File: src/rtl/rs232_pkg.sv
// Shared constants and types for the RS-232 transmit-path arbiter.
package rs232_pkg;

    // Header byte base; the low bits carry the channel number.
    localparam logic [7:0] RS232_HDR_BASE = 8'hA0;

    // Largest channel count the header encoding supports.
    localparam int unsigned MAX_CHAN = 8;

    typedef enum logic [0:0] {
        IDLE,
        BODY
    } arb_state_e;

endpackage

File: src/rtl/rr_pick.sv
// Rotated priority encoder: first set request strictly after the pointer, wrapping.
module rr_pick #(
    parameter int unsigned N    = 4,
    parameter int unsigned IdxW = (N > 1) ? $clog2(N) : 1
) (
    input  logic [N-1:0]    req,
    input  logic [IdxW-1:0] ptr,
    output logic [N-1:0]    gnt,
    output logic [IdxW-1:0] idx,
    output logic            any
);

    // One extra bit so ptr + offset (at most 2N-1) never overflows before the wrap.
    logic [IdxW:0] cand;

    // Walk candidates ptr+1 .. ptr+N and keep the first requester.
    always_comb begin
        gnt  = '0;
        idx  = '0;
        any  = 1'b0;
        cand = '0;
        for (int i = 1; i <= int'(N); i++) begin
            cand = {1'b0, ptr} + (IdxW + 1)'(i);
            if (cand >= (IdxW + 1)'(N)) begin
                cand = cand - (IdxW + 1)'(N);
            end
            if (!any && req[cand[IdxW-1:0]]) begin
                any = 1'b1;
                idx = cand[IdxW-1:0];
            end
        end
        for (int j = 0; j < int'(N); j++) begin
            gnt[j] = any && (idx == IdxW'(j));
        end
    end

endmodule

File: src/rtl/rs232_tx_arb.sv
// Round-robin packet arbiter feeding one registered byte stream to the RS-232 sender.
module rs232_tx_arb
    import rs232_pkg::*;
#(
    parameter int unsigned NUM_CHAN = 4,
    parameter int unsigned HEADER   = 1,
    parameter int unsigned MAX_LEN  = 256
) (
    input  logic                  clock,
    input  logic                  reset,
    input  logic [8*NUM_CHAN-1:0] in_data,
    input  logic [NUM_CHAN-1:0]   in_valid,
    input  logic [NUM_CHAN-1:0]   in_last,
    output logic [NUM_CHAN-1:0]   in_ready,
    output logic [7:0]            out_data,
    output logic                  out_valid,
    input  logic                  out_ready,
    output logic [NUM_CHAN-1:0]   grant,
    output logic                  busy,
    output logic                  overrun
);

    localparam int unsigned IdxW    = $clog2(NUM_CHAN);
    localparam int unsigned ChanW   = $clog2(MAX_CHAN);
    localparam logic [15:0] LastCnt = 16'(MAX_LEN - 1);

    arb_state_e          state_q, state_d;
    logic [IdxW-1:0]     ptr_q, ptr_d;
    logic [IdxW-1:0]     gidx_q, gidx_d;
    logic [15:0]         cnt_q, cnt_d;
    logic [NUM_CHAN-1:0] grant_q, grant_d;
    logic                overrun_q, overrun_d;
    logic [7:0]          data_q;
    logic                valid_q;

    logic                load;
    logic [7:0]          load_data;
    logic                free;
    logic [7:0]          sel_data;
    logic                sel_valid;
    logic                sel_last;
    logic [NUM_CHAN-1:0] pick_gnt;
    logic [IdxW-1:0]     pick_idx;
    logic                pick_any;

    rr_pick #(
        .N    (NUM_CHAN),
        .IdxW (IdxW)
    ) u_pick (
        .req (in_valid),
        .ptr (ptr_q),
        .gnt (pick_gnt),
        .idx (pick_idx),
        .any (pick_any)
    );

    assign free      = !valid_q || out_ready;
    assign out_data  = data_q;
    assign out_valid = valid_q;
    assign grant     = grant_q;
    assign overrun   = overrun_q;
    assign busy      = (state_q == BODY);
    // Only the owner sees ready, and only when the output stage can take a byte.
    assign in_ready  = (state_q == BODY && free) ? grant_q : '0;

    // Mux the owning channel's byte, valid and last using the one-hot grant.
    always_comb begin
        sel_data  = '0;
        sel_valid = 1'b0;
        sel_last  = 1'b0;
        for (int i = 0; i < int'(NUM_CHAN); i++) begin
            if (grant_q[i]) begin
                sel_data  = in_data[8*i +: 8];
                sel_valid = in_valid[i];
                sel_last  = in_last[i];
            end
        end
    end

    // Packet FSM: arbitrate in IDLE, stream the owner's bytes in BODY.
    always_comb begin
        state_d   = state_q;
        ptr_d     = ptr_q;
        gidx_d    = gidx_q;
        cnt_d     = cnt_q;
        grant_d   = grant_q;
        overrun_d = 1'b0;
        load      = 1'b0;
        load_data = '0;
        unique case (state_q)
            IDLE: begin
                if (pick_any && free) begin
                    state_d = BODY;
                    grant_d = pick_gnt;
                    gidx_d  = pick_idx;
                    cnt_d   = '0;
                    if (HEADER != 0) begin
                        load      = 1'b1;
                        load_data = RS232_HDR_BASE
                                  | {{(8 - ChanW){1'b0}}, ChanW'(pick_idx)};
                    end
                end
            end
            BODY: begin
                if (sel_valid && free) begin
                    load      = 1'b1;
                    load_data = sel_data;
                    cnt_d     = cnt_q + 16'd1;
                    if (sel_last || cnt_q == LastCnt) begin
                        state_d   = IDLE;
                        grant_d   = '0;
                        ptr_d     = gidx_q;
                        overrun_d = !sel_last;
                    end
                end
            end
            default: state_d = IDLE;
        endcase
    end

    // State, counter and output register; reset clears everything immediately.
    always_ff @(posedge clock or posedge reset) begin
        if (reset) begin
            state_q   <= IDLE;
            ptr_q     <= IdxW'(NUM_CHAN - 1);
            gidx_q    <= '0;
            cnt_q     <= '0;
            grant_q   <= '0;
            overrun_q <= 1'b0;
            data_q    <= '0;
            valid_q   <= 1'b0;
        end else begin
            state_q   <= state_d;
            ptr_q     <= ptr_d;
            gidx_q    <= gidx_d;
            cnt_q     <= cnt_d;
            grant_q   <= grant_d;
            overrun_q <= overrun_d;
            if (load) begin
                data_q  <= load_data;
                valid_q <= 1'b1;
            end else if (out_ready) begin
                valid_q <= 1'b0;
            end
        end
    end

endmodule

File: config.mk
export PLATFORM = ihp-sg13g2
export DESIGN_NAME = rs232_tx_arb
export DESIGN_NICKNAME = d
export VERILOG_FILES = /design/src/rtl/rs232_pkg.sv /design/src/rtl/rr_pick.sv /design/src/rtl/rs232_tx_arb.sv
export SDC_FILE = /design/constraint.sdc
export NUM_CORES = 1
export LEC_CHECK = 0
export BUFFER_PORTS_ARGS = -buffer_cell sg13g2_buf_1
export CORE_ASPECT_RATIO = 0.6
export CORE_MARGIN = 24
export CORE_UTILIZATION = 49
export DETAILED_ROUTE_END_ITERATION = 10
export PLACE_DENSITY = 0.73
export SLEW_MARGIN = 0
export SYNTH_ARGS = -nofsm -noshare
export SYNTH_HDL_FRONTEND = slang
export SYNTH_SLANG_ARGS = --single-unit
File: constraint.sdc
create_clock -name clock -period 1.1 [get_ports clock]
set_input_delay 0 -clock clock [delete_from_list [all_inputs] [get_ports clock]]
set_output_delay 0 -clock clock [all_outputs]
set_load 0.02 [all_outputs]
==> flow_summary.json <==
{
  "crit_path_start_kind": "flip-flop",
  "gr-total-overflow": 0,
  "synth_comb_area_leader": "simple AND/OR/NAND/NOR gates",
  "worstReg2RegStart": "cnt_q[3]",
  "ant_nets": 0,
  "crit_chain": "nand4_1 > buf_4 > nor4_2 > buf_2 > nand3_1 > a21oi_1 > mux2_1",
  "clock_sinks": 35,
  "layout-drive-gt1-share": 0.166,
  "port-buffer-count": 61,
  "synthToLayoutAreaGrowth_pct": 37.9,
  "ys_warn_count": 1,
  "synth_largest_area_cell": "dfrbpq_1",
  "finalNetCount": 484,
  "rows": 18,
  "max_slew_margin": 0.894,
  "synth_compound_area_frac": 0.149,
  "r2r-end": "cnt_q[12]",
  "worst-setup-path-type": "reg2reg",
  "period_minus_slack_ps": 1190,
  "hpwl_mm": 8.24,
  "ir_worst_vdd_mv": 12.1,
  "hold_viol": 0,
  "crit_buf_inv": 2,
  "num_io_pins": 62,
  "grt_max_degree": 9,
  "syn_avg_cell_area_um2": 15.0,
  "drcViolationCount": 0,
  "path_depth": 7,
  "multi_input_area_um2": 2210,
  "wl_per_cell_um": 24.2,
  "violations": "setup timing",
  "clock_latency_ps": 220,
  "grt_pass1_vias": 2561,
  "finalMaxSlewViolations": 0,
  "cts.path.max_buffers": 2,
  "leakage_nw": 185,
  "drv_cap": 0,
  "fillers": 370,
  "drtPass1Iterations": 4,
  "yosysTopAreaCellShare": 0.419,
  "ys_types": 31,
  "n_antenna_cell": 0,
  "drt-initial-drc-count": 144,
  "start_util": 0.512,
  "grt_pass1_wl_mm": 16.4,
  "die_width_um": 166,
  "grt_setup_unrepaired": "true",
  "cellPowerDensity_nw_per_um2": 885,
  "cts.htree.levels": 3,
  "fmax_mhz": 839,
  "worstMarginPinSlew_ps": 265,
  "synth_xor_area_frac": 0.00354,
  "vias": 2616,
  "routed_wl_mm": 10.8,
  "yosys-top-cells-area": "dfrbpq_1 (42%), mux2_1 (5.8%), o21ai_1 (5.3%)",
  "worstPathArrival_ps": 1300,
  "status": "complete, but fails checks",
  "critPathSlowestCell": "dfrbpq_1",
  "syn-num-nets": 316,
  "fin_cells": 446,
  "clockRootBuffer": "buf_4",
  "path_delay_family": "simple AND/OR/NAND/NOR gates",
  "synth_cells": 273,
  "power.total_mw": 5.00,
  "die-area_um2": 19700,
  "slowest_delay_ps": 190,
  "ys_ff_latch": 35,
  "grt_usage": 0.0725,
  "core-area_um2": 8000,
  "die_h_um": 119,
  "drv_fanout": 0,
  "hold_class": "in2reg",
  "cts_tree": "done",
  "clk_pin_slew_worst_paths_ps": 40,
  "seq_area_um2": 1730,
  "fin_crit_sh": 1.08,
  "ys.flop_type": "dfrbpq_1",
  "via_per_inst": 5.87,
  "synth.mux.area_fraction": 0.0576,
  "syn-cell-area_um2": 4100,
  "antenna_found_initial": 0,
  "reg2reg_depth": 7,
  "cts_buffers": 9,
  "endpoint_kind": "flip-flop",
  "fin_ws_ps": -91.9,
  "ys_seq_area_frac": 0.419,
  "worstHoldStart": "in_data[18]",
  "skew_ps": 6.97,
  "setup_viol": 11,
  "r2r_slack_ps": -90,
  "startpoint": "cnt_q[3]",
  "cp-endpoint": "cnt_q[12]",
  "gp_congestion": 0.556,
  "yosys.area_share.simple": 0.311,
  "cp_max_fo": 3,
  "nWellTaps": 0,
  "cp.required_ps": 1200,
  "place_inst": 397
}
-- synth_stat cells, drive strengths merged, types with 2 or more instances --
| master | n |
|---|---|
| dfrbpq | 35 |
| o21ai | 24 |
| a21oi | 23 |
| nand2 | 21 |
| nor2 | 19 |
| buf | 16 |
| nand3 | 16 |
| nand4 | 14 |
| and2 | 13 |
| mux2 | 13 |
| inv | 11 |
| nand2b | 11 |
| nor2b | 11 |
| nor3 | 11 |
| a221oi | 8 |
| a22oi | 5 |
| and3 | 5 |
| nor4 | 5 |
| nand3b | 4 |
| or2 | 2 |
| or3 | 2 |
| or4 | 2 |
-- what timing repair did --
item | in CTS | in global routing
setup endpoints to repair | 18 | 33
setup buffers | 9 | 21
gates resized for setup | 11 | 22
hold buffers | 6 | 0
pin swaps | 8 | 24
hold endpoints to repair | 6 | 0
-- cell families (layout without fill, tap and decap cells) --
| logic type | after synthesis | in the layout |
|---|---|---|
| simple gates | 136 | 136 |
| compound gates | 61 | 61 |
| flops | 35 | 35 |
| xor+xnor | 1 | 1 |
| buf+inv | 27 | 200 |
| mux | 13 | 13 |
-- power by group --
part / total [mW] / internal (mW) / switching (mW)
combinational: 2.01 / 0.891 / 1.11
sequential: 2.35 / 2.21 / 0.142
clock: 0.640 / 0.333 / 0.307
-- worst min-delay path, stage by stage --
cell and delay (ps):
buf_1 50, nor2b_1 50, nor3_1 50, a21oi_1 50
o21ai_1 50
-- through the flow --
step                      hold WS (ps)  utilization  setup WS [ps]  setup TNS, ps  area [µm²]
after floorplan                    148            -          -16.2          -48.3        4130
after global placement             223        0.628          -39.3           -233        5020
after detailed placement           227        0.628          -67.3           -426        5020
after CTS                         49.6        0.677          -58.7           -241        5420
after global routing              57.7        0.706           -141          -1610        5650
final                             62.4        0.706          -91.9           -346        5650
-- sequential cells by signal, summed over array words and instances (netlist names) --
| signal | cells |
|---|---|
| cnt_q | 16 |
| out_data | 8 |
| out_valid | 1 |
| ptr_q | 2 |
| gidx_q | 2 |
| grant | 4 |
| overrun | 1 |
| busy | 1 |
-- metal layers --
| layer | global-route usage | vias up | routed length (µm) | share of wire |
|---|---|---|---|---|
| Metal5 | 0 | - | 6 | 0.00055 |
| Metal4 | 0.000692 | 2 | 570 | 0.053 |
| Metal3 | 0.120 | 105 | 4900 | 0.45 |
| Metal2 | 0.176 | 1157 | 5340 | 0.49 |
| Metal1 | - | 1352 | - | - |
-- area by class of cell --
cell class | instances | share of cell area
Sequential cell | 35 | 0.306
Clock inverter | 5 | 0.00482
Clock buffer | 11 | 0.0257
Inverter | 11 | 0.0109
Timing Repair Buffer | 173 | 0.261
Multi-Input combinational cell | 211 | 0.392
-- cell usage in the layout, fill, tap and decap left out, drive strengths merged, types with 6 or more instances in the layout --
cell type / synthesis / routed
nand2b: 11 / 11
buf: 16 / 178
nand3: 16 / 16
nor2: 19 / 19
dfrbpq: 35 / 35
inv: 11 / 16
and2: 13 / 13
a21oi: 23 / 23
nor2b: 11 / 11
o21ai: 24 / 24
a221oi: 8 / 8
nand2: 21 / 21
dlygate4sd3: 0 / 6
mux2: 13 / 13
nand4: 14 / 14
nor3: 11 / 11
-- worst min-delay path by stage --
stage	endpoint	depth (start not counted)
final	out_data[2]	5
after global placement	out_data[2]	3
after detailed placement	out_data[5]	3
after CTS	out_data[4]	5
after floorplan	out_data[5]	2
after global routing	out_data[3]	5
Note: power is estimated with default switching activity, not from simulation.
